Note: the PDK is modified. The flow below ran on ASAP7 with modified .lib files, in which the cells' delays, pin capacitances and power were randomly rescaled. The results are therefore not those of the original ASAP7. The other PDK files (.lef, .gds, wire RC) are unchanged.

<file path="src/rtl/fifo_drain_arbiter.sv">
// Round-robin burst drain of NUM_PORTS source FIFOs into one merged stream,
// with credit-limited reads so the 4-entry output buffer can never overflow.
module fifo_drain_arbiter #(
    parameter int NUM_PORTS    = 4,
    parameter int DATA_WIDTH   = 16,
    parameter int READ_LATENCY = 1,
    parameter int MAX_BURST    = 8
) (
    input  logic                            clock,
    input  logic                            reset,
    input  logic [NUM_PORTS-1:0]            fifo_empty,
    output logic [NUM_PORTS-1:0]            fifo_read_enable,
    input  logic [NUM_PORTS*DATA_WIDTH-1:0] fifo_read_data,
    input  logic [NUM_PORTS-1:0]            fifo_read_data_valid,
    output logic [DATA_WIDTH-1:0]           output_data,
    output logic [$clog2(NUM_PORTS)-1:0]    output_port,
    output logic                            output_valid,
    input  logic                            output_ready,
    output logic                            grant_active,
    output logic [$clog2(NUM_PORTS)-1:0]    grant_port
);
    localparam int PW = $clog2(NUM_PORTS);
    localparam logic [0:0] S_IDLE  = 1'b0;
    localparam logic [0:0] S_BURST = 1'b1;
    localparam logic [7:0] MAX_CNT = 8'(MAX_BURST);
    localparam logic [PW-1:0] LAST_PORT = PW'(NUM_PORTS - 1);

    logic [0:0]              state;
    logic [PW-1:0]           last_grant;
    logic [7:0]              burst_count;
    logic [READ_LATENCY-1:0] pend_sr;
    logic [PW+DATA_WIDTH-1:0] buf_mem [4];
    logic [1:0]              wr_ptr;
    logic [1:0]              rd_ptr;
    logic [2:0]              occupancy;

    logic [2:0]              pending;
    logic                    credit;
    logic                    read_issue;
    logic [PW:0]             cand_sum;
    logic [PW-1:0]           cand;
    logic [PW-1:0]           next_port;
    logic                    found;
    logic                    push;
    logic                    pop;
    logic [PW-1:0]           push_port;
    logic [DATA_WIDTH-1:0]   push_data;
    logic                    push_found;

    // Reads still in flight count against the buffer, so a word always has a slot.
    always_comb begin
        pending = '0;
        for (int unsigned i = 0; i < READ_LATENCY; i++) begin
            pending = pending + 3'(pend_sr[i]);
        end
    end

    assign credit     = (4'(occupancy) + 4'(pending)) < 4'd4;
    assign read_issue = (state == S_BURST) && !reset && !fifo_empty[grant_port]
                        && credit && (burst_count < MAX_CNT);
    assign fifo_read_enable = read_issue ? (NUM_PORTS'(1) << grant_port) : '0;
    assign grant_active     = (state == S_BURST);

    // Round-robin search starting one past the last granted port, with wrap.
    always_comb begin
        next_port = last_grant;
        found     = 1'b0;
        cand_sum  = '0;
        cand      = '0;
        for (int unsigned k = 0; k < NUM_PORTS; k++) begin
            cand_sum = {1'b0, last_grant} + (PW+1)'(k + 1);
            if (cand_sum >= (PW+1)'(NUM_PORTS)) begin
                cand_sum = cand_sum - (PW+1)'(NUM_PORTS);
            end
            cand = cand_sum[PW-1:0];
            if (!found && !fifo_empty[cand]) begin
                found     = 1'b1;
                next_port = cand;
            end
        end
    end

    always_ff @(posedge clock) begin
        if (reset) begin
            state       <= S_IDLE;
            last_grant  <= LAST_PORT;
            grant_port  <= '0;
            burst_count <= '0;
        end else if (state == S_IDLE) begin
            if (found && credit) begin
                state       <= S_BURST;
                grant_port  <= next_port;
                last_grant  <= next_port;
                burst_count <= '0;
            end
        end else begin
            if (read_issue) begin
                burst_count <= burst_count + 8'd1;
            end
            if (fifo_empty[grant_port] || burst_count == MAX_CNT) begin
                state <= S_IDLE;
            end
        end
    end

    if (READ_LATENCY == 1) begin : g_lat1
        always_ff @(posedge clock) begin
            if (reset) pend_sr <= '0;
            else       pend_sr <= read_issue;
        end
    end else begin : g_latn
        always_ff @(posedge clock) begin
            if (reset) pend_sr <= '0;
            else       pend_sr <= {pend_sr[READ_LATENCY-2:0], read_issue};
        end
    end

    always_comb begin
        push_port  = '0;
        push_data  = '0;
        push_found = 1'b0;
        for (int unsigned i = 0; i < NUM_PORTS; i++) begin
            if (!push_found && fifo_read_data_valid[i]) begin
                push_found = 1'b1;
                push_port  = PW'(i);
                push_data  = fifo_read_data[i*DATA_WIDTH +: DATA_WIDTH];
            end
        end
    end

    assign push = push_found && !reset;
    assign pop  = output_valid && output_ready;

    always_ff @(posedge clock) begin
        if (push) begin
            buf_mem[wr_ptr] <= {push_port, push_data};
        end
    end

    always_ff @(posedge clock) begin
        if (reset) begin
            wr_ptr    <= '0;
            rd_ptr    <= '0;
            occupancy <= '0;
        end else begin
            if (push) wr_ptr <= wr_ptr + 2'd1;
            if (pop)  rd_ptr <= rd_ptr + 2'd1;
            case ({push, pop})
                2'b10:   occupancy <= occupancy + 3'd1;
                2'b01:   occupancy <= occupancy - 3'd1;
                default: occupancy <= occupancy;
            endcase
        end
    end

    // Head is masked while empty so stale entries never show after reset.
    assign output_valid = (occupancy != 3'd0);
    assign output_data  = output_valid ? buf_mem[rd_ptr][DATA_WIDTH-1:0] : '0;
    assign output_port  = output_valid ? buf_mem[rd_ptr][PW+DATA_WIDTH-1:DATA_WIDTH] : '0;

endmodule

</file>
<file path="config.mk">
export PLATFORM = asap7
export DESIGN_NAME = fifo_drain_arbiter
export DESIGN_NICKNAME = d
export VERILOG_FILES = /design/src/rtl/fifo_drain_arbiter.sv
export SDC_FILE = /design/constraint.sdc
export NUM_CORES = 1
export LEC_CHECK = 0
export BUFFER_PORTS_ARGS = -buffer_cell BUFx2_ASAP7_75t_R
export CORE_ASPECT_RATIO = 1.2
export CORE_MARGIN = 1.5
export CORE_UTILIZATION = 40
export CORNER = WC
export DETAILED_ROUTE_END_ITERATION = 8
export PLACE_DENSITY_LB_ADDON = 0.15
export SKIP_LAST_GASP = 1
export SLEW_MARGIN = 20
export SYNTH_ARGS = -nofsm -noshare
export SYNTH_HDL_FRONTEND = slang
export SYNTH_SLANG_ARGS = --single-unit
export TNS_END_PERCENT = 100
export WC_NLDM_LIB_FILES = /design/modified/asap7sc7p5t_AO_RVT_SS_nldm_211120.lib /design/modified/asap7sc7p5t_INVBUF_RVT_SS_nldm_220122.lib /design/modified/asap7sc7p5t_OA_RVT_SS_nldm_211120.lib /design/modified/asap7sc7p5t_SIMPLE_RVT_SS_nldm_211120.lib /design/modified/asap7sc7p5t_SEQ_RVT_SS_nldm_220123.lib
</file>
<file path="constraint.sdc">
# times in ps, capacitances in fF
create_clock -name clock -period 490 [get_ports clock]
set_input_delay 24.5 -clock clock [delete_from_list [all_inputs] [get_ports clock]]
set_output_delay 24.5 -clock clock [all_outputs]
set_load 5 [all_outputs]
</file>
<file path="asap7_excerpts/config.mk">
# From asap7/config.mk (excerpt)
# The design's config.mk overrides what is set with ?=.
export DONT_USE_CELLS          = *x1p*_ASAP7* *xp*_ASAP7*
export DONT_USE_CELLS          += SDF* ICG*
export MIN_ROUTING_LAYER       ?= M2
export MIN_CLK_ROUTING_LAYER   ?= M4
export MAX_ROUTING_LAYER       ?= M7
</file>
<file path="asap7_excerpts/tech.lef">
# From asap7/lef/asap7_tech_1x_201209.lef (excerpt)
LAYER M2
  TYPE ROUTING ;
  DIRECTION HORIZONTAL ;
  WIDTH 0.018 ;
  PITCH 0.045 0.036 ;
END M2
LAYER M3
  TYPE ROUTING ;
  DIRECTION VERTICAL ;
  PITCH 0.036 ;
  WIDTH 0.018 ;
END M3
LAYER M4
  TYPE ROUTING ;
  DIRECTION HORIZONTAL ;
  PITCH 0.048 ;
  WIDTH 0.024 ;
END M4
LAYER M5
  TYPE ROUTING ;
  DIRECTION VERTICAL ;
  PITCH 0.048 ;
  WIDTH 0.024 ;
END M5
LAYER M6
  TYPE ROUTING ;
  DIRECTION HORIZONTAL ;
  PITCH 0.064 ;
  WIDTH 0.032 ;
END M6
LAYER M7
  TYPE ROUTING ;
  DIRECTION VERTICAL ;
  PITCH 0.064 ;
  WIDTH 0.032 ;
  TYPE ROUTING ;
  DIRECTION VERTICAL ;
END M7
# From asap7/lef/asap7sc7p5t_28_R_1x_220121a.lef (excerpt)
SITE asap7sc7p5t
  CLASS CORE ;
  SIZE 0.054 BY 0.270 ;
END asap7sc7p5t
</file>
<file path="asap7_excerpts/setRC.tcl">
# From asap7/setRC.tcl (excerpt)
# Resistance in kohm and capacitance in fF, per um of wire. Final timing uses extracted values instead.
set_layer_rc -layer M2 -resistance 4.62311E-02 -capacitance 1.84542E-01
set_layer_rc -layer M3 -resistance 3.63251E-02 -capacitance 1.53955E-01
set_layer_rc -layer M4 -resistance 2.03083E-02 -capacitance 1.89434E-01
set_layer_rc -layer M5 -resistance 1.93005E-02 -capacitance 1.71593E-01
set_layer_rc -layer M6 -resistance 1.18619E-02 -capacitance 1.76146E-01
set_layer_rc -layer M7 -resistance 1.25311E-02 -capacitance 1.47030E-01
set_wire_rc -signal -resistance 3.23151E-02 -capacitance 1.73323E-01
set_wire_rc -clock -resistance 5.13971E-02 -capacitance 1.44549E-01
</file>
<file path="asap7_excerpts/modified/cells.lib">
/* modified .lib (not the original values) */
/* Excerpt of the modified library that the flow read. Cells: for some kinds of gate, the type with
   the most instances after synthesis of the first run. Some cells of the worst setup path after
   layout of the first run are included. Some of that path's arcs have their delay table, with only
   the index points near the path's slews and loads. Of an arc's conditions, only those that set its
   delay on the path are kept. The other tables are samples, cut to their first index points. All
   files have the units and conditions of the first. Other cells, attributes and tables are omitted.
   */
/* /design/modified/asap7sc7p5t_AO_RVT_SS_nldm_211120.lib (modified) */
library (asap7sc7p5t_AO_RVT_SS_nldm_211120) {
  delay_model : table_lookup;
  capacitive_load_unit (1,ff);
  leakage_power_unit : "1pW";
  time_unit : "1ps";
  voltage_unit : "1V";
  input_threshold_pct_fall : 50;
  input_threshold_pct_rise : 50;
  nom_voltage : 0.63;
  output_threshold_pct_fall : 50;
  output_threshold_pct_rise : 50;
  slew_lower_threshold_pct_fall : 10;
  slew_lower_threshold_pct_rise : 10;
  slew_upper_threshold_pct_fall : 90;
  slew_upper_threshold_pct_rise : 90;
  lu_table_template (delay_template_7x7_x1) {
    variable_1 : input_net_transition;
    variable_2 : total_output_net_capacitance;
  }
  cell (AOI21x1_ASAP7_75t_R) {
    area : 0.11664;
    leakage_power () {
      value : 633.069;
    }
    pin (Y) {
      direction : output;
      function : "(!A1 * !B) + (!A2 * !B)";
      timing () {
        related_pin : "A1";
        timing_sense : negative_unate;
        timing_type : combinational;
        cell_rise (delay_template_7x7_x1) {
          index_1 ("5, 10, 20");
          index_2 ("0.36, 0.72");
          values ( \
            "12.1649, 14.6477", \
            "13.3657, 15.8666", \
            "15.6382, 18.2612" \
          );
        }
      }
    }
    pin (A1) {
      direction : input;
      capacitance : 1.11181;
    }
    pin (A2) {
      direction : input;
      capacitance : 0.95618;
    }
    pin (B) {
      direction : input;
      capacitance : 1.15166;
    }
  }
}
/* /design/modified/asap7sc7p5t_INVBUF_RVT_SS_nldm_220122.lib (modified) */
library (asap7sc7p5t_INVBUF_RVT_SS_nldm_211120) {
  lu_table_template (delay_template_7x7_x1) {
    variable_1 : input_net_transition;
    variable_2 : total_output_net_capacitance;
  }
  cell (BUFx2_ASAP7_75t_R) {
    area : 0.0729;
    leakage_power () {
      value : 716.642;
    }
    pin (Y) {
      direction : output;
      function : "A";
      timing () {
        related_pin : "A";
        timing_sense : positive_unate;
        timing_type : combinational;
        cell_fall (delay_template_7x7_x1) {
          index_1 ("5, 10");
          index_2 ("2.88, 5.76, 11.52");
          values ( \
            "30.3971, 37.8227, 51.4167", \
            "31.9359, 39.3721, 52.9799" \
          );
        }
      }
    }
    pin (A) {
      direction : input;
      capacitance : 0.6078;
    }
  }
  cell (BUFx5_ASAP7_75t_R) {
    area : 0.11664;
    pin (Y) {
      direction : output;
      function : "A";
      timing () {
        related_pin : "A";
        timing_sense : positive_unate;
        timing_type : combinational;
        cell_rise (delay_template_7x7_x1) {
          index_1 ("20, 40, 80, 160");
          index_2 ("11.52, 23.04, 46.08");
          values ( \
            "44.1491, 58.6215, 86.8105", \
            "51.1105, 65.383, 93.6797", \
            "62.8398, 77.2662, 105.37", \
            "79.3487, 93.8542, 122.023" \
          );
        }
      }
    }
    pin (A) {
      direction : input;
      capacitance : 0.705017;
    }
  }
  cell (INVx1_ASAP7_75t_R) {
    area : 0.04374;
    leakage_power () {
      value : 332.364;
    }
    pin (Y) {
      direction : output;
      function : "!A";
      timing () {
        related_pin : "A";
        timing_sense : negative_unate;
        timing_type : combinational;
        cell_rise (delay_template_7x7_x1) {
          index_1 ("5, 10, 20");
          index_2 ("0.72, 1.44, 2.88");
          values ( \
            "6.85586, 10.0901, 16.4763", \
            "8.0768, 11.3333, 17.7269", \
            "10.4949, 13.8199, 20.2278" \
          );
        }
      }
    }
    pin (A) {
      direction : input;
      capacitance : 0.590341;
    }
  }
}
/* /design/modified/asap7sc7p5t_OA_RVT_SS_nldm_211120.lib (modified) */
library (asap7sc7p5t_OA_RVT_SS_nldm_211120) {
  lu_table_template (delay_template_7x7_x1) {
    variable_1 : input_net_transition;
    variable_2 : total_output_net_capacitance;
  }
  power_lut_template (power_template_7x7_x1) {
    variable_1 : input_transition_time;
    variable_2 : total_output_net_capacitance;
  }
  cell (OA211x2_ASAP7_75t_R) {
    area : 0.11664;
    pin (Y) {
      direction : output;
      function : "(A1 * B * C) + (A2 * B * C)";
      timing () {
        related_pin : "B";
        timing_sense : positive_unate;
        timing_type : combinational;
        when : "(A1 * A2 * C)";
        cell_fall (delay_template_7x7_x1) {
          index_1 ("10, 20, 40, 80");
          index_2 ("1.44, 2.88, 5.76");
          values ( \
            "34.2524, 38.1743, 44.3371", \
            "36.27, 40.1903, 46.3436", \
            "40.6954, 44.6131, 50.796", \
            "50.2722, 54.0864, 60.2369" \
          );
        }
      }
    }
    pin (A1) {
      direction : input;
      capacitance : 0.524921;
    }
    pin (A2) {
      direction : input;
      capacitance : 0.558427;
    }
    pin (B) {
      direction : input;
      capacitance : 0.423333;
    }
    pin (C) {
      direction : input;
      capacitance : 0.435181;
    }
  }
  cell (OA21x2_ASAP7_75t_R) {
    area : 0.10206;
    leakage_power () {
      value : 1647.15;
    }
    pin (Y) {
      direction : output;
      function : "(A1 * B) + (A2 * B)";
      timing () {
        related_pin : "A1";
        timing_sense : positive_unate;
        timing_type : combinational;
        cell_fall (delay_template_7x7_x1) {
          index_1 ("5, 10, 20");
          index_2 ("1.44, 2.88");
          values ( \
            "22.9002, 26.236", \
            "23.6834, 27.0171", \
            "25.1293, 28.4729" \
          );
        }
      }
      internal_power () {
        related_pin : "B";
        when : "(!A1 * A2)";
        rise_power (power_template_7x7_x1) {
          index_1 ("5, 10, 20");
          index_2 ("1.44, 2.88");
          values ( \
            "0.238141, 0.248603", \
            "0.234809, 0.244902", \
            "0.229182, 0.238321" \
          );
        }
      }
    }
    pin (A1) {
      direction : input;
      capacitance : 0.595086;
    }
    pin (A2) {
      direction : input;
      capacitance : 0.629792;
    }
    pin (B) {
      direction : input;
      capacitance : 0.616665;
    }
  }
}
/* /design/modified/asap7sc7p5t_SIMPLE_RVT_SS_nldm_211120.lib (modified) */
library (asap7sc7p5t_SIMPLE_RVT_SS_nldm_211120) {
  lu_table_template (delay_template_7x7_x1) {
    variable_1 : input_net_transition;
    variable_2 : total_output_net_capacitance;
  }
  power_lut_template (power_template_7x7_x1) {
    variable_1 : input_transition_time;
    variable_2 : total_output_net_capacitance;
  }
  cell (AND2x2_ASAP7_75t_R) {
    area : 0.08748;
    leakage_power () {
      value : 1490.58;
    }
    pin (Y) {
      direction : output;
      function : "(A * B)";
      timing () {
        related_pin : "A";
        timing_sense : positive_unate;
        timing_type : combinational;
        cell_rise (delay_template_7x7_x1) {
          index_1 ("5, 10, 20");
          index_2 ("1.44, 2.88");
          values ( \
            "18.1322, 21.7679", \
            "19.046, 22.6799", \
            "20.7245, 24.3471" \
          );
        }
      }
    }
    pin (A) {
      direction : input;
      capacitance : 0.393796;
    }
    pin (B) {
      direction : input;
      capacitance : 0.431541;
    }
  }
  cell (NAND2x1_ASAP7_75t_R) {
    area : 0.08748;
    leakage_power () {
      value : 438.557;
    }
    pin (Y) {
      direction : output;
      function : "(!A) + (!B)";
      timing () {
        related_pin : "B";
        timing_sense : negative_unate;
        timing_type : combinational;
        cell_fall (delay_template_7x7_x1) {
          index_1 ("80, 160");
          index_2 ("0.72, 1.44");
          values ( \
            "23.2344, 30.353", \
            "29.2241, 39.1728" \
          );
        }
      }
      internal_power () {
        related_pin : "B";
        rise_power (power_template_7x7_x1) {
          index_1 ("5, 10");
          index_2 ("0.72, 1.44, 2.88");
          values ( \
            "0.235348, 0.242709, 0.248064", \
            "0.225682, 0.234899, 0.241283" \
          );
        }
      }
    }
    pin (A) {
      direction : input;
      capacitance : 0.971144;
    }
    pin (B) {
      direction : input;
      capacitance : 0.970666;
    }
  }
  cell (NOR2x1_ASAP7_75t_R) {
    area : 0.08748;
    leakage_power () {
      value : 1000.87;
    }
    pin (Y) {
      direction : output;
      function : "(!A * !B)";
      timing () {
        related_pin : "A";
        timing_sense : negative_unate;
        timing_type : combinational;
        cell_rise (delay_template_7x7_x1) {
          index_1 ("5, 10");
          index_2 ("0.72, 1.44, 2.88");
          values ( \
            "8.92461, 11.9007, 17.7878", \
            "9.96915, 12.9673, 18.8787" \
          );
        }
      }
    }
    pin (A) {
      direction : input;
      capacitance : 0.808576;
    }
    pin (B) {
      direction : input;
      capacitance : 0.821862;
    }
  }
  cell (OR3x1_ASAP7_75t_R) {
    area : 0.08748;
    leakage_power () {
      value : 564.818;
    }
    pin (Y) {
      direction : output;
      function : "(A) + (B) + (C)";
      timing () {
        related_pin : "A";
        timing_sense : positive_unate;
        timing_type : combinational;
        cell_rise (delay_template_7x7_x1) {
          index_1 ("5, 10, 20");
          index_2 ("0.72, 1.44");
          values ( \
            "17.7107, 22.1975", \
            "19.3163, 23.8251", \
            "22.5183, 27.0032" \
          );
        }
      }
    }
    pin (A) {
      direction : input;
      capacitance : 0.516228;
    }
    pin (B) {
      direction : input;
      capacitance : 0.480249;
    }
    pin (C) {
      direction : input;
      capacitance : 0.480739;
    }
  }
  cell (XNOR2x2_ASAP7_75t_R) {
    area : 0.16038;
    leakage_power () {
      value : 2131.97;
    }
    pin (Y) {
      direction : output;
      function : "(A * B) + (!A * !B)";
      timing () {
        related_pin : "A";
        timing_sense : positive_unate;
        timing_type : combinational;
        when : "B";
        cell_rise (delay_template_7x7_x1) {
          index_1 ("5, 10");
          index_2 ("1.44, 2.88, 5.76");
          values ( \
            "24.4917, 29.0116, 36.8213", \
            "25.5081, 30.0297, 37.8401" \
          );
        }
      }
    }
    pin (A) {
      direction : input;
      capacitance : 0.857081;
    }
    pin (B) {
      direction : input;
      capacitance : 0.815851;
    }
  }
}
/* /design/modified/asap7sc7p5t_SEQ_RVT_SS_nldm_220123.lib (modified) */
library (asap7sc7p5t_SEQ_RVT_SS_nldm_220123) {
  lu_table_template (delay_template_7x7) {
    variable_1 : input_net_transition;
    variable_2 : total_output_net_capacitance;
  }
  power_lut_template (passive_power_template_7x1) {
    variable_1 : input_transition_time;
  }
  cell (DFFHQNx1_ASAP7_75t_R) {
    area : 0.2916;
    leakage_power () {
      value : 1385.23;
    }
    pin (QN) {
      direction : output;
      function : "IQN";
    }
    pin (CLK) {
      direction : input;
      capacitance : 0.442172;
      internal_power () {
        when : "(!D * !QN)";
        fall_power (passive_power_template_7x1) {
          index_1 ("5, 10, 20");
          values ( \
            "0.491919, 0.489627, 0.485161" \
          );
        }
      }
    }
    pin (D) {
      direction : input;
      capacitance : 0.519479;
    }
    ff (IQN,IQNN) {
      clocked_on : "CLK";
      next_state : "!D";
    }
  }
  cell (DFFHQNx2_ASAP7_75t_R) {
    area : 0.30618;
    pin (QN) {
      direction : output;
      function : "IQN";
      timing () {
        related_pin : "CLK";
        timing_sense : non_unate;
        timing_type : rising_edge;
        cell_rise (delay_template_7x7) {
          index_1 ("40, 80");
          index_2 ("5.76, 11.52");
          values ( \
            "83.1331, 99.6705", \
            "90.7492, 107.29" \
          );
        }
      }
    }
    pin (CLK) {
      direction : input;
      capacitance : 0.443688;
    }
    pin (D) {
      direction : input;
      capacitance : 0.519829;
    }
    ff (IQN,IQNN) {
      clocked_on : "CLK";
      next_state : "!D";
    }
  }
}
</file>
The following results are with the modified .lib, not the original.
Word-level counts from Yosys, hierarchy flattened. Memory sizes are Yosys's and may differ from the RTL's. A register that Yosys moved wholly into a read port is not among the register bits. Cells that the tools add are included.

Latch bits: 0. Bits of input ports: 75. RAM bits: 72. Memory bits (read-only): 0. Word-level logic and storage cells: 116. Register bits: 21. Memories kept: 1. Output and inout port bits: 26.

Memories: buf_mem (depth 4, bits a word 18, read ports 1, clocked after memory_dff 1, write ports 1, RTL line 32) `logic [PW+DATA_WIDTH-1:0] buf_mem [4];`.

Div/mod/pow operators: 0. Bitwise gates (word level): 1. Equality and inequality tests: 4. Reductions and logical operators: 29. Multipliers: 0. Shifts and indexed selects: 1. Multiplexer cells: 47. Add/sub/neg operators: 14. Magnitude comparators: 11.

Operators with widths (number): 2-to-1 mux 16 bit (5); 2-to-1 mux 2 bit (13); 2-to-1 mux 8 bit (3); 2-to-1 mux 1 bit (19); less-than comparator 2 x 3 -> 1 bit (second input constant) (5); logical AND 1 bit (13); greater-or-equal comparator 3 bit (second input constant) (4); binary-select mux 1 bit (select 2 bit) (5); zero test 1 bit (10); adder 8 x 1 -> 8 bit (second input constant) (1); == test 8 x 4 -> 1 bit (second input constant) (1); less-than comparator 8 x 4 -> 1 bit (second input constant) (1); subtractor 2 x 1 -> 2 bit (second input constant) (4); adder 2 x 2 -> 3 bit (second input constant) (2); case mux 3 bit (2 select lines) (1); adder 2 x 1 -> 2 bit (second input constant) (2); adder 3 x 1 -> 4 bit (1); less-than comparator 4 x 3 -> 1 bit (second input constant) (1); 2-to-1 mux 4 bit (1); AND reduction 2 bit (2); nonzero test 2 bit (2); << shifter 1 x 2 -> 4 bit (first input constant) (1); adder 2 x 1 -> 3 bit (second input constant) (1); adder 2 x 3 -> 3 bit (second input constant) (1); 8 further kinds (8).

Logic depth before layout (Yosys ltp). Gate-level depths: netlist of the first run.

Depth in word-level cells: 17. Mapped depth: 9. Gate-level depth less buffers: 5.

Worst setup path before layout of the first run. OpenSTA, ideal clock, no wires.

Path type: register -> register. Start: reg occupancy[1]. End: reg grant_port[1]. Path slack: 171.9 ps. Required time: 468.1 ps. Arrival: 296.2 ps. Stages on the path, launching flop included: 7. Setup time: 21.9 ps. Path buffers: 2. Period minus slack after synthesis: 318.1 ps. Cells stage by stage: DFFHQNx1 BUFx2 NOR3x1 OR4x1 BUFx2 OR3x1 AOI21x1.

Cells in the longest elaborated chain, start to end: 4.

RTL lines: start, declared (RTL line 35) `logic [2:0] occupancy;`; start signal, assigned (RTL line 149) `2'b10: occupancy <= occupancy + 3'd1;`; start signal, assigned (RTL line 150) `2'b01: occupancy <= occupancy - 3'd1;`; start signal, assigned (RTL line 151) `default: occupancy <= occupancy;`; adder 3 x 1 -> 4 bit (RTL line 58) `assign credit = (4'(occupancy) + 4'(pending)) < 4'd4;`; less-than comparator 4 x 3 -> 1 bit (RTL line 58); logical AND 1 bit (RTL line 90) `if (found && credit) begin`; AND reduction 2 bit (no line); end signal, assigned (RTL line 92) `grant_port <= next_port;`; end, declared (RTL line 20) `output logic [$clog2(NUM_PORTS)-1:0] grant_port`.

Every way passes these cells. A chain may end at the register's enable or synchronous reset.

The excerpt's cells in the synthesized netlist of the first run.
Cells by type: NAND2x1 (number 131, area of all instances 11.460 µm²); DFFHQNx1 (number 95, area of all instances 27.702 µm²); OA21x2 (number 81, area of all instances 8.267 µm²); INVx1 (number 73, area of all instances 3.193 µm²); OA211x2 (number 59, area of all instances 6.882 µm²); AND2x2 (number 42, area of all instances 3.674 µm²); AOI21x1 (number 34, area of all instances 3.966 µm²); BUFx2 (number 27, area of all instances 1.968 µm²); OR3x1 (number 22, area of all instances 1.925 µm²); NOR2x1 (number 18, area of all instances 1.575 µm²); XNOR2x2 (number 5, area of all instances 0.802 µm²); other types (18) (number 67, area of all instances 8.092 µm²); total (number 654, area of all instances 79.505 µm²).

Worst setup path after layout of the first run, arc by arc. Extracted parasitics: loads include the wires, and delays are computed at the effective capacitance, not at the whole load.

Path type: register -> output. Launch clock arrival: 95.0 ps.

Arcs: DFFHQNx2 (timing arc CLK -> QN, edge in and out rise -> rise, wire delay to the input 0.0 ps, slew at the input 44.1 ps, load capacitance 10.02 fF, cell delay 95.1 ps, output arrival 190.1 ps); BUFx5 (timing arc A -> Y, edge in and out rise -> rise, wire delay to the input 2.4 ps, slew at the input 73.1 ps, load capacitance 27.72 fF, cell delay 76.9 ps, output arrival 269.3 ps); NAND2x1 (timing arc B -> Y, edge in and out rise -> fall, wire delay to the input 7.7 ps, slew at the input 92.2 ps, load capacitance 0.70 fF, cell delay 23.9 ps, output arrival 300.9 ps); OA211x2 (timing arc B -> Y, edge in and out fall -> fall, wire delay to the input 0.1 ps, slew at the input 28.1 ps, load capacitance 0.75 fF, cell delay 36.2 ps, output arrival 337.2 ps); OA21x2 (timing arc A1 -> Y, edge in and out fall -> fall, wire delay to the input 0.1 ps, slew at the input 13.9 ps, load capacitance 0.88 fF, cell delay 22.9 ps, output arrival 360.2 ps); BUFx2 (timing arc A -> Y, edge in and out fall -> fall, wire delay to the input 0.1 ps, slew at the input 9.3 ps, load capacitance 5.21 fF, cell delay 37.4 ps, output arrival 397.7 ps).

Arrival: 398.3 ps. Required time: 465.5 ps. Path slack: 67.2 ps.

The following results are with the modified .lib, not the original.
==> tab_implementation.tex, run 1 <==
\begin{tabular}{lr}
\hline
Metric & Value \\
\hline
\multicolumn{2}{l}{\textbf{Pwr}} \\
Sequential cell fraction of total power & 0.406 \\
Net switching fraction of the power & 0.267 \\
Static power due to leakage & 0.523 uW \\
Fraction of power consumed by combinational cells & 0.392 \\
Clock share of power & 0.203 \\
Power per standard cell area & 9270 nW/um2 \\
Peak ir drop on the vdd network & 2680 uV \\
P\_sw & 225 uW \\
Int Pwr & 617 uW \\
\multicolumn{2}{l}{\textbf{Synth}} \\
Netlist cell types & 29 \\
Synthesis-stage register bit count & 95 \\
Net count of the mapped netlist & 729 \\
Sequential cell area fraction in the yosys report & 0.348 \\
Fraction of synthesized cell area taken by the top area cell type & 0.348 \\
Total standard cell area after synthesis & around 80 um2 \\
Avg Inst Size Synth & 0.122 um2 \\
Count of synthesis-stage warnings from yosys & 1 \\
Cells after synthesis & about 650 \\
Largest cells by area after synthesis & DFFHQNx1 35\%, NAND2x1 14\%, OA21x2 10\%, OA211x2 8.7\%, AOI21x1 5.0\% \\
Library cell with the largest summed area after synthesis & DFFHQNx1 \\
\multicolumn{2}{l}{\textbf{Clocking}} \\
Number of hold buffers added after CTS & 19 \\
Number of CTS-inserted buffers & 9 \\
Root Buffer Master & BUFx4 \\
Maximum clock insertion buffer count & 2 \\
Worst-path clk slew & 48 ps \\
Clock net sink count & 95 \\
Post CTS Setup Buffer Count & 0 \\
H-tree lvl count & 3 \\
Quantity of gates resized following cts & 0 \\
Clock tree from TritonCTS & built \\
Source-to-sink clock delay at the later pin of the worst-skew pair & approximately 95 ps \\
\multicolumn{2}{l}{\textbf{Placed design}} \\
Cells after DPL & 837 \\
Quantity of I/O buffers inserted on ports & 100 \\
Final GP Congestion & about 0.53 \\
Hpwl dp & 1.27 mm \\
\multicolumn{2}{l}{\textbf{Timing}} \\
Maximum clock frequency & 2370 MHz \\
Hold\_ws & 4.55 ps \\
Summed negative setup slack over all endpoints & 0 ps \\
Unrepaired setup endpoints after global routing & false \\
Slew at the pin closest to its max-slew limit & 215 ps \\
Fin crit share & 0.863 \\
Max transition margin & 0.329 \\
Total count of max-transition violations in the final report & 0 \\
Number of setup violations in the final report & 0 \\
Min Tclk post-route & 423 ps \\
Clock skew & 7.82 ps \\
Final hold violation count & 0 \\
\multicolumn{2}{l}{\textbf{Setup path}} \\
Slowest stage cell on the critical path & DFFHQNx2 \\
Worst-path cell chain & BUFx5 > NAND2x1 > OA211x2 > OA21x2 > BUFx2 \\
Register-to-Register Setup Slack & between 100 and 150 ps \\
Count of cells along the worst register-to-register path & 5 \\
Required arrival time at the worst endpoint & 466 ps \\
Maximum fanout count along the critical path & 32 \\
Crit end category & output pin \\
Worst endpoint data arrival time & 398 ps \\
Setup crit start kind & flip-flop \\
FF-to-FF End & last\_grant[1] \\
FF-to-FF Start & occupancy[1] \\
Startpoint-to-endpoint class of the critical path & flip-flop to output pin \\
Critical Path Max Stage Delay & 95 ps \\
\multicolumn{2}{l}{\textbf{Global routing}} \\
Via count of the first global-routing pass & $\sim$5,400 \\
Grt total ovfl & 0 \\
Global router's overall resource usage & 0.0699 \\
First-pass GRT wire length & 2.66 mm \\
Largest net degree at the start of global routing & 36 \\
\multicolumn{2}{l}{\textbf{Drt}} \\
Via density & 6.61 \\
Mean routed wirelength per cell & 1.92 um \\
Number of detailed-routing iterations run before antenna repair & 4 \\
Post-route antenna net violation count & 0 \\
Detailed-route via count & 5,784 \\
Number of remaining DRC errors & 0 \\
Detailed-route wire length & 1.68 mm \\
Count of routing violations after the opening detailed-route iteration & 91 \\
\multicolumn{2}{l}{\textbf{Floorplanning}} \\
Boundary pin count & 101 \\
Floorplan die width & 15.9 um \\
Placeable core area & just under 200 um2 \\
Die Footprint & 293 um2 \\
Y dimension of the die & 18.4 um \\
Initial Utilization & 0.409 \\
Std cell rows & 56 \\
\multicolumn{2}{l}{\textbf{Hold path}} \\
Worst hold path stage count & 6 \\
Hold Path End & buf\_mem[2][8] \\
Worst min-delay path startpoint & fifo\_read\_data[56] \\
Min-Delay Path Class & primary input to flip-flop \\
\multicolumn{2}{l}{\textbf{Flow run}} \\
Number of maximum-capacitance violations & 0 \\
\multicolumn{2}{l}{\textbf{Finish}} \\
Layout Area Growth over Synthesis & 14.3\% \\
Proportion of layout cells with a drive suffix above 1 & 0.450 \\
Count of antenna diodes in the layout & 0 \\
Fin util & 0.468 \\
Final Instance Count excl. Fillers & 875 \\
Total of fill cells in the finished design & 1,035 \\
Total number of nets in the final design & between 800 and 900 \\
Area taken by flip-flops and latches & approximately 28 um2 \\
Area taken by multi-input logic gates & about 44 um2 \\
\multicolumn{2}{l}{\textbf{Outcome}} \\
Outcome & finished, final reports clean \\
\hline
\end{tabular}
==> power by group through the flow <==
stage,clock [uW],sequential (uW),combinational (uW)
floorplan,0,346,286
global placement,0,351,325
detailed placement,0,351,328
CTS,172,342,332
global route,177,345,343
finish,171,342,330
==> stage by stage <==
stage	worst slack, ps	power (uW)	area (um2)
final	67.2	842	90.8
after floorplan	172	632	79.5
after detailed placement	134	679	86.5
after CTS	63.7	846	90.6
after global routing	40.6	866	90.8
after global placement	138	676	86.5
==> worst max path at each step <==
| stage | to | startpoint |
|---|---|---|
| after floorplan | grant_port[1] | occupancy[1] |
| after global placement | last_grant[1] | occupancy[1] |
| after detailed placement | last_grant[1] | occupancy[1] |
| after CTS | output_data[10] | flip-flop |
| after global routing | output_data[10] | flip-flop |
| final | output_data[12] | flip-flop |
==> cell usage after synthesis <==
library cell	count
OA21x2	81
AND4x1	4
AO21x1	9
BUFx2	27
OR4x1	4
BUFx6f	7
XNOR2x2	5
AO32x1	2
INVx1	73
BUFx3	5
AOI21x1	34
XOR2x2	1
NOR3x1	3
NAND3x1	1
OR3x1	22
AO221x1	1
OAI21x1	3
OAI22x1	1
AND2x2	42
AND5x1	1
OR5x1	1
DFFHQNx1	95
AND3x1	17
NOR2x1	18
OA221x2	1
OA211x2	59
OR2x2	1
BUFx12f	5
NAND2x1	131
==> layout make-up <==
type | count | share of cell area
clock buffers | 11 | 0.0197
clock inverters | 5 | 0.0101
inverters | 73 | 0.0351
multi-input cells | 442 | 0.483
flip-flops and latches | 95 | 0.305
well taps | 112 | 0.0359
repair buffers | 137 | 0.111
==> registers in the layout (all words and copies together) (netlist names), 2 cells and up, named ones only <==
signal,flops
wr_ptr,2
buf_mem,72
burst_count,8
occupancy,3
last_grant,2
grant_port,2
rd_ptr,2
==> placed cells by master, fill, tap and decap left out, drive strengths merged <==
cell type    n
AND2        42
AND3        17
AND4         4
AND5         1
AO21         9
AO221        1
AO32         2
AOI21       34
BUF        148
CKINVDC      2
DFFHQN      95
INV         76
NAND2      131
NAND3        1
NOR2        18
NOR3         3
OA21        81
OA211       59
OA221        1
OAI21        3
OAI22        1
OR2          1
OR3         22
OR4          4
OR5          1
XNOR2        5
XOR2         1
==> layer usage <==
metal | global-route usage | routed length [um] | part of all wire
M5 | 0.0251 | 74 | 0.044
M6 | 0 | 1 | 0.00060
M3 | 0.135 | 779 | 0.46
M2 | 0.156 | 686 | 0.41
M7 | 0 | 0 | 0
M4 | 0.0261 | 138 | 0.082
==> kinds of logic after synthesis <==
family / share of synthesized area
and+or+nand+nor: 0.275
AOI/OAI and AO/OA: 0.264
buffers and inverters: 0.0998
DFF: 0.348
xor gates and xnor gates: 0.0121
==> worst max-delay path: cells and delay by family (launching register included) <==
| kind | cells | cell delay, ps |
|---|---|---|
| buf+inv | 2 | 114 |
| compound gates | 2 | 59 |
| simple gates | 1 | 24 |
| flops | 1 | 95 |
Power figures use the tool's default switching activity.
==> run 2, diff against run 1 <==
--- a/config.mk
+++ b/config.mk
@@ -11,7 +11,6 @@
 export CORE_UTILIZATION = 40
 export CORNER = WC
 export DETAILED_ROUTE_END_ITERATION = 8
-export PLACE_DENSITY_LB_ADDON = 0.15
 export SKIP_LAST_GASP = 1
 export SLEW_MARGIN = 20
 export SYNTH_ARGS = -nofsm -noshare
==> constraint.sdc (replaced) <==
# times in ps, capacitances in fF
create_clock -name clock -period 490 [get_ports clock]
set_input_delay 24.5 -clock clock [delete_from_list [all_inputs] [get_ports clock]]
set_output_delay 24.5 -clock clock [all_outputs]
set_load 1 [all_outputs]
The following results are with the modified .lib, not the original.
==> tab_implementation.tex, run 2 (synthesis gave the netlist of run 1 again) <==
\begin{tabular}{lr}
\hline
Metric & Value \\
\hline
\multicolumn{2}{l}{\textbf{Outcome}} \\
Outcome & finished, final reports clean (unchanged) \\
\multicolumn{2}{l}{\textbf{Pwr}} \\
Peak ir drop on the vdd network & 2270 uV (was 2680 uV) \\
Clock share of power & 0.209 (was 0.203) \\
Power per standard cell area & 9100 nW/um2 (was 9270 nW/um2) \\
P\_sw & 200 uW (was 225 uW) \\
Fraction of power consumed by combinational cells & 0.376 (was 0.392) \\
Int Pwr & 622 uW (was 617 uW) \\
Net switching fraction of the power & 0.243 (was 0.267) \\
Sequential cell fraction of total power & 0.415 (was 0.406) \\
Static power due to leakage & 0.522 uW (was 0.523 uW) \\
\multicolumn{2}{l}{\textbf{Placed design}} \\
Final GP Congestion & 0.530 (was 0.528) \\
Quantity of I/O buffers inserted on ports & 100 (unchanged) \\
Hpwl dp & 1.23 mm (was 1.27 mm) \\
\multicolumn{2}{l}{\textbf{Timing}} \\
Slew at the pin closest to its max-slew limit & 248 ps (was 215 ps) \\
Min Tclk post-route & 436 ps (was 423 ps) \\
Final hold violation count & 0 (unchanged) \\
Summed negative setup slack over all endpoints & 0 ps (unchanged) \\
Number of setup violations in the final report & 0 (unchanged) \\
Total count of max-transition violations in the final report & 0 (unchanged) \\
Unrepaired setup endpoints after global routing & false (unchanged) \\
Maximum clock frequency & 2290 MHz (was 2370 MHz) \\
Hold\_ws & 3.68 ps (was 4.55 ps) \\
Fin crit share & 0.890 (was 0.863) \\
Max transition margin & 0.226 (was 0.329) \\
Clock skew & 7.20 ps (was 7.82 ps) \\
\multicolumn{2}{l}{\textbf{Setup path}} \\
Worst endpoint data arrival time & 412 ps (was 398 ps) \\
Startpoint-to-endpoint class of the critical path & flip-flop to output pin (unchanged) \\
Setup crit start kind & flip-flop (unchanged) \\
Register-to-Register Setup Slack & 132 ps (was 131 ps) \\
FF-to-FF Start & occupancy[0] (was occupancy[1]) \\
Maximum fanout count along the critical path & 72 (was 32) \\
Required arrival time at the worst endpoint & 466 ps (about the same) \\
Crit end category & output pin (unchanged) \\
\multicolumn{2}{l}{\textbf{Finish}} \\
Number of flip-flops in the largest register & 72 (unchanged) \\
Proportion of layout cells with a drive suffix above 1 & 0.447 (was 0.450) \\
Layout Area Growth over Synthesis & 13.7\% (was 14.3\%) \\
Leading cell types in the layout, fill and taps excluded & 131 x NAND2x1, 131 x BUFx2, 94 x DFFHQNx1, 81 x OA21x2, 74 x INVx1 (was 134 x BUFx2, 131 x NAND2x1, 94 x DFFHQNx1, 81 x OA21x2, 74 x INVx1) \\
Biggest register & buf\_mem (unchanged) \\
Area taken by multi-input logic gates & 43.9 um2 (unchanged) \\
Area taken by flip-flops and latches & 27.7 um2 (unchanged) \\
Count of antenna diodes in the layout & 0 (unchanged) \\
Total of fill cells in the finished design & 1,055 (was 1,035) \\
Largest regs & buf\_mem: 72 flops, burst\_count: 8 flops, occupancy: 3 flops (unchanged) \\
Total number of nets in the final design & 829 (was 833) \\
\multicolumn{2}{l}{\textbf{Drt}} \\
Mean routed wirelength per cell & 1.88 um (was 1.92 um) \\
Number of detailed-routing iterations run before antenna repair & 3 (was 4) \\
Number of remaining DRC errors & 0 (unchanged) \\
Detailed-route via count & 5,787 (was 5,784) \\
Via density & 6.64 (was 6.61) \\
Detailed-route wire length & 1.64 mm (was 1.68 mm) \\
Count of routing violations after the opening detailed-route iteration & 106 (was 91) \\
Post-route antenna net violation count & 0 (unchanged) \\
\multicolumn{2}{l}{\textbf{Floorplanning}} \\
Die Footprint & 293 um2 (unchanged) \\
Boundary pin count & 101 (unchanged) \\
Std cell rows & 56 (unchanged) \\
Initial Utilization & 0.409 (unchanged) \\
Placeable core area & 194 um2 (unchanged) \\
Y dimension of the die & 18.4 um (unchanged) \\
Floorplan die width & 15.9 um (unchanged) \\
\multicolumn{2}{l}{\textbf{Global routing}} \\
Global router's overall resource usage & 0.0679 (was 0.0699) \\
Grt total ovfl & 0 (unchanged) \\
Via count of the first global-routing pass & 5,500 (was 5,445) \\
First-pass GRT wire length & 2.58 mm (was 2.66 mm) \\
Largest net degree at the start of global routing & 73 (was 36) \\
\multicolumn{2}{l}{\textbf{Clocking}} \\
Worst-path clk slew & 43 ps (was 48 ps) \\
Maximum clock insertion buffer count & 2 (unchanged) \\
Clock net sink count & 95 (unchanged) \\
Quantity of gates resized following cts & 0 (unchanged) \\
Source-to-sink clock delay at the later pin of the worst-skew pair & 93 ps (was 95 ps) \\
Root Buffer Master & BUFx4 (unchanged) \\
H-tree lvl count & 3 (unchanged) \\
Number of CTS-inserted buffers & 9 (unchanged) \\
Clock tree from TritonCTS & built (unchanged) \\
\multicolumn{2}{l}{\textbf{Flow run}} \\
Number of maximum-capacitance violations & 0 (unchanged) \\
\multicolumn{2}{l}{\textbf{Hold path}} \\
Worst min-delay path startpoint & fifo\_read\_data[0] (was fifo\_read\_data[56]) \\
Min-Delay Path Class & primary input to flip-flop (unchanged) \\
\hline
\end{tabular}
## run 2: cell types whose count changed in the layout (fill, tap and decap cells not counted), sizes merged
cell,change
BUF,-3
CKINVDC,-1
## run 2: final timing paths
check | cells past startpoint | end
worst max-delay path | 5 | output_port[0]
worst min-delay path | 5 | buf_mem[3][0]
worst max register to register | 5 | last_grant[1]
worst min register to register | 1 | burst_count[4]
## run 2: layer usage
| layer | GRT usage | wire length (um) | vias up |
|---|---|---|---|
| M5 | 0.0231 | 64 | 0 |
| M7 | 0 | 0 | - |
| M2 | 0.146 | 670 | 3087 |
| M6 | 0 | 0 | 0 |
| M4 | 0.0304 | 142 | 65 |
| M1 | - | - | 2372 |
| M3 | 0.133 | 757 | 263 |
## run 2: through the flow
step / utilization / area [um2] / power (uW) / instances / setup slack, ps
floorplan: - / 79.5 / 612 / 654 / 172
global placement: 0.445 / 86.5 / 655 / 836 / 138
detailed placement: 0.445 / 86.5 / 658 / 836 / 133
CTS: 0.465 / 90.4 / 827 / 871 / 68.0
global route: 0.465 / 90.4 / 847 / 871 / 31.3
finish: 0.465 / 90.4 / 823 / 871 / 53.9
## run 2: what timing repair did
action / in CTS / in global routing
setup buffers: 0 / 0
hold endpoints to repair: 54 / 0
hold buffers: 19 / 0
## run 2: layout make-up
cell class,count,share of cell area
multi-input combinational,442,0.485
timing repair buffer,133,0.109
sequential,95,0.307
clock inverter,4,0.00597
inverter,73,0.0353
clock buffer,12,0.0218
tap,112,0.0361
## run 2: worst max-delay path, cell delays in order, from the launching register on
cell,delay (ps)
DFFHQNx2,64
BUFx5,82
NAND2x1,30
OA211x2,40
OA21x2,24
BUFx2,27
## run 2: power groups by stage
stage,sequential (uW),clock [uW],combinational (uW)
2_1_floorplan,346,0,266
3_3_place_gp,350,0,305
3_5_place_dp,351,0,307
4_1_cts,342,174,312
5_1_grt,345,179,323
6_report,341,172,310
==> run 3, diff against run 2 <==
--- a/config.mk
+++ b/config.mk
@@ -11,6 +11,7 @@
 export CORE_UTILIZATION = 40
 export CORNER = WC
 export DETAILED_ROUTE_END_ITERATION = 8
+export PLACE_DENSITY = 0.64
 export SKIP_LAST_GASP = 1
 export SLEW_MARGIN = 20
 export SYNTH_ARGS = -nofsm -noshare
==> constraint.sdc (replaced) <==
# times in ps, capacitances in fF
create_clock -name clock -period 540 [get_ports clock]
set_input_delay 27 -clock clock [delete_from_list [all_inputs] [get_ports clock]]
set_output_delay 27 -clock clock [all_outputs]
set_load 1 [all_outputs]
The following results are with the modified .lib, not the original.
==> tab_implementation.tex, run 3 (synthesis gave the netlist of run 1 again) <==
\begin{tabular}{lr}
\hline
Metric & Value \\
\hline
\multicolumn{2}{l}{\textbf{Drt}} \\
Routed length on M4 & 145 um (was 142 um) \\
Number of remaining DRC errors & 0 (unchanged) \\
Post-route antenna net violation count & 0 (unchanged) \\
Via density & 6.60 (was 6.64) \\
Detailed-route via count & 5,680 (was 5,787) \\
Wire length on M3 & 790 um (was 757 um) \\
Mean routed wirelength per cell & 1.92 um (was 1.88 um) \\
Detailed-route wire length & 1.65 mm (was 1.64 mm) \\
Count of routing violations after the opening detailed-route iteration & 112 (was 106) \\
Number of detailed-routing iterations run before antenna repair & 3 (unchanged) \\
M2 Routed Length & 660 um (was 670 um) \\
\multicolumn{2}{l}{\textbf{Finish}} \\
Most common cell after layout, fill and taps aside & NAND2x1 \\
Area taken by multi-input logic gates & 43.9 um2 (unchanged) \\
Total number of nets in the final design & 818 (was 829) \\
Layout Area Growth over Synthesis & 12.4\% (was 13.7\%) \\
Final Instance Count excl. Fillers & 860 (was 871) \\
Final design instance area without fill & 89.3 um2 (was 90.4 um2) \\
Proportion of layout cells with a drive suffix above 1 & 0.440 (was 0.447) \\
Biggest register & buf\_mem (unchanged) \\
Count of antenna diodes in the layout & 0 (unchanged) \\
Number of flip-flops in the largest register & 72 (unchanged) \\
Total of fill cells in the finished design & 1,008 (was 1,055) \\
Area taken by flip-flops and latches & 27.7 um2 (unchanged) \\
Largest regs & buf\_mem: 72 flops, burst\_count: 8 flops, occupancy: 3 flops (unchanged) \\
Leading cell types in the layout, fill and taps excluded & 131 x NAND2x1, 119 x BUFx2, 94 x DFFHQNx1, 81 x OA21x2, 73 x INVx1 (was 131 x NAND2x1, 131 x BUFx2, 94 x DFFHQNx1, 81 x OA21x2, 74 x INVx1) \\
\multicolumn{2}{l}{\textbf{Timing}} \\
Clock skew & 7.31 ps (was 7.20 ps) \\
Summed negative setup slack over all endpoints & 0 ps (unchanged) \\
Maximum clock frequency & 2290 MHz \\
Slew at the pin closest to its max-slew limit & 237 ps (was 248 ps) \\
Fin crit share & 0.808 \\
Min Tclk post-route & 436 ps \\
Number of setup violations in the final report & 0 (unchanged) \\
Final hold violation count & 0 (unchanged) \\
Total count of max-transition violations in the final report & 0 (unchanged) \\
Max transition margin & 0.259 (was 0.226) \\
Unrepaired setup endpoints after global routing & false (unchanged) \\
\multicolumn{2}{l}{\textbf{Clocking}} \\
Quantity of gates resized following cts & 0 (unchanged) \\
Clock net sink count & 95 (unchanged) \\
Post CTS Setup Buffer Count & 0 (unchanged) \\
Maximum clock insertion buffer count & 2 (unchanged) \\
Number of CTS-inserted buffers & 9 (unchanged) \\
Root Buffer Master & BUFx4 (unchanged) \\
Source-to-sink clock delay at the later pin of the worst-skew pair & 94 ps (was 93 ps) \\
Worst-path clk slew & 46 ps (was 43 ps) \\
Clock tree from TritonCTS & built (unchanged) \\
H-tree lvl count & 3 (unchanged) \\
\multicolumn{2}{l}{\textbf{Placed design}} \\
Placed instance area & 86.3 um2 (was 86.5 um2) \\
Cells after DPL & 834 (was 836) \\
Final GP Congestion & 0.545 (was 0.530) \\
Quantity of I/O buffers inserted on ports & 100 (unchanged) \\
Hpwl dp & 1.28 mm (was 1.23 mm) \\
\multicolumn{2}{l}{\textbf{Setup path}} \\
Worst-path cell chain & BUFx5 > NAND2x1 > OA211x2 > OA21x2 > BUFx2 (unchanged) \\
Startpoint-to-endpoint class of the critical path & flip-flop to output pin (unchanged) \\
Largest delay share family, worst path & buffers and inverters (unchanged) \\
Required arrival time at the worst endpoint & 513 ps (was 466 ps) \\
Worst endpoint data arrival time & 409 ps (was 412 ps) \\
Crit end category & output pin (unchanged) \\
Slowest stage cell on the critical path & BUFx5 (unchanged) \\
Critical Path Max Stage Delay & 85 ps (was 82 ps) \\
Setup crit start kind & flip-flop (unchanged) \\
Critical path buffers and inverters & 2 (unchanged) \\
Maximum fanout count along the critical path & 72 (unchanged) \\
\multicolumn{2}{l}{\textbf{Global routing}} \\
Grt total ovfl & 0 (unchanged) \\
Global router's overall resource usage & 0.0683 (was 0.0679) \\
Largest net degree at the start of global routing & 73 (unchanged) \\
Via count of the first global-routing pass & 5,539 (was 5,500) \\
First-pass GRT wire length & 2.64 mm (was 2.58 mm) \\
\multicolumn{2}{l}{\textbf{Outcome}} \\
Outcome & finished, final reports clean (unchanged) \\
\multicolumn{2}{l}{\textbf{Floorplanning}} \\
Die Footprint & 293 um2 (unchanged) \\
Boundary pin count & 101 (unchanged) \\
Initial Utilization & 0.409 (unchanged) \\
Floorplan die width & 15.9 um (unchanged) \\
Placeable core area & 194 um2 (unchanged) \\
Std cell rows & 56 (unchanged) \\
Y dimension of the die & 18.4 um (unchanged) \\
\multicolumn{2}{l}{\textbf{Pwr}} \\
Static power due to leakage & 0.517 uW (was 0.522 uW) \\
Power per standard cell area & 8150 nW/um2 (was 9100 nW/um2) \\
Peak ir drop on the vdd network & 3110 uV (was 2270 uV) \\
Overall power & 728 uW (was 823 uW) \\
\multicolumn{2}{l}{\textbf{Hold path}} \\
Min-Delay Path Class & primary input to flip-flop (unchanged) \\
\multicolumn{2}{l}{\textbf{Flow run}} \\
Number of maximum-capacitance violations & 0 (unchanged) \\
\hline
\end{tabular}
-- run 3: worst min-delay path: cells and delay by family --
family / cells / cell delay, ps
simple gates: 2 / 26
compound gates: 2 / 42
buf+inv: 1 / 22
-- run 3: per-layer routing --
layer	GRT usage	up-vias	part of all wire
M1	-	2350	-
M2	0.150	3012	0.40
M3	0.137	261	0.48
M4	0.0258	57	0.088
M5	0.0203	0	0.034
M6	0	0	0
M7	0	-	0
-- run 3: repair_timing --
item                                    in CTS  in global routing
endpoints found under the setup margin       0                  0
hold buffers                                 7                  3
hold endpoints to repair                    10                  4
-- run 3: final timing paths --
kind | from | to | slack (ps) | depth (start not counted)
setup / recovery | flip-flop | output_data[9] | 104 | 5
hold / removal | fifo_read_data[8] | buf_mem[2][8] | 3 | 5
setup reg to reg | occupancy[1] | last_grant[1] | 178 | 5
hold reg to reg | burst_count[4] | burst_count[4] | 52 | 1
-- run 3: per-stage QoR --
step | util | hold slack, ps | setup slack [ps]
6_report | 0.460 | 3.24 | 104
5_1_grt | 0.460 | 0.0706 | 81.7
4_1_cts | 0.459 | 0.0579 | 96.2
3_5_place_dp | 0.444 | 51.6 | 133
3_3_place_gp | 0.444 | 51.8 | 143
2_1_floorplan | - | 50.3 | 222
-- run 3: layout make-up --
type	instances	share of cell area
multi-input cells	442	0.491
flip-flops and latches	95	0.310
repair buffers	122	0.101
well taps	112	0.0366
inverters	73	0.0357
clock buffers	11	0.0171
clock inverters	5	0.00849
-- run 3: power breakdown --
part	switching (uW)	internal, uW
Combinational	91.2	187
Sequential	33.7	278
Clock	61.0	76.8
Total	186	542
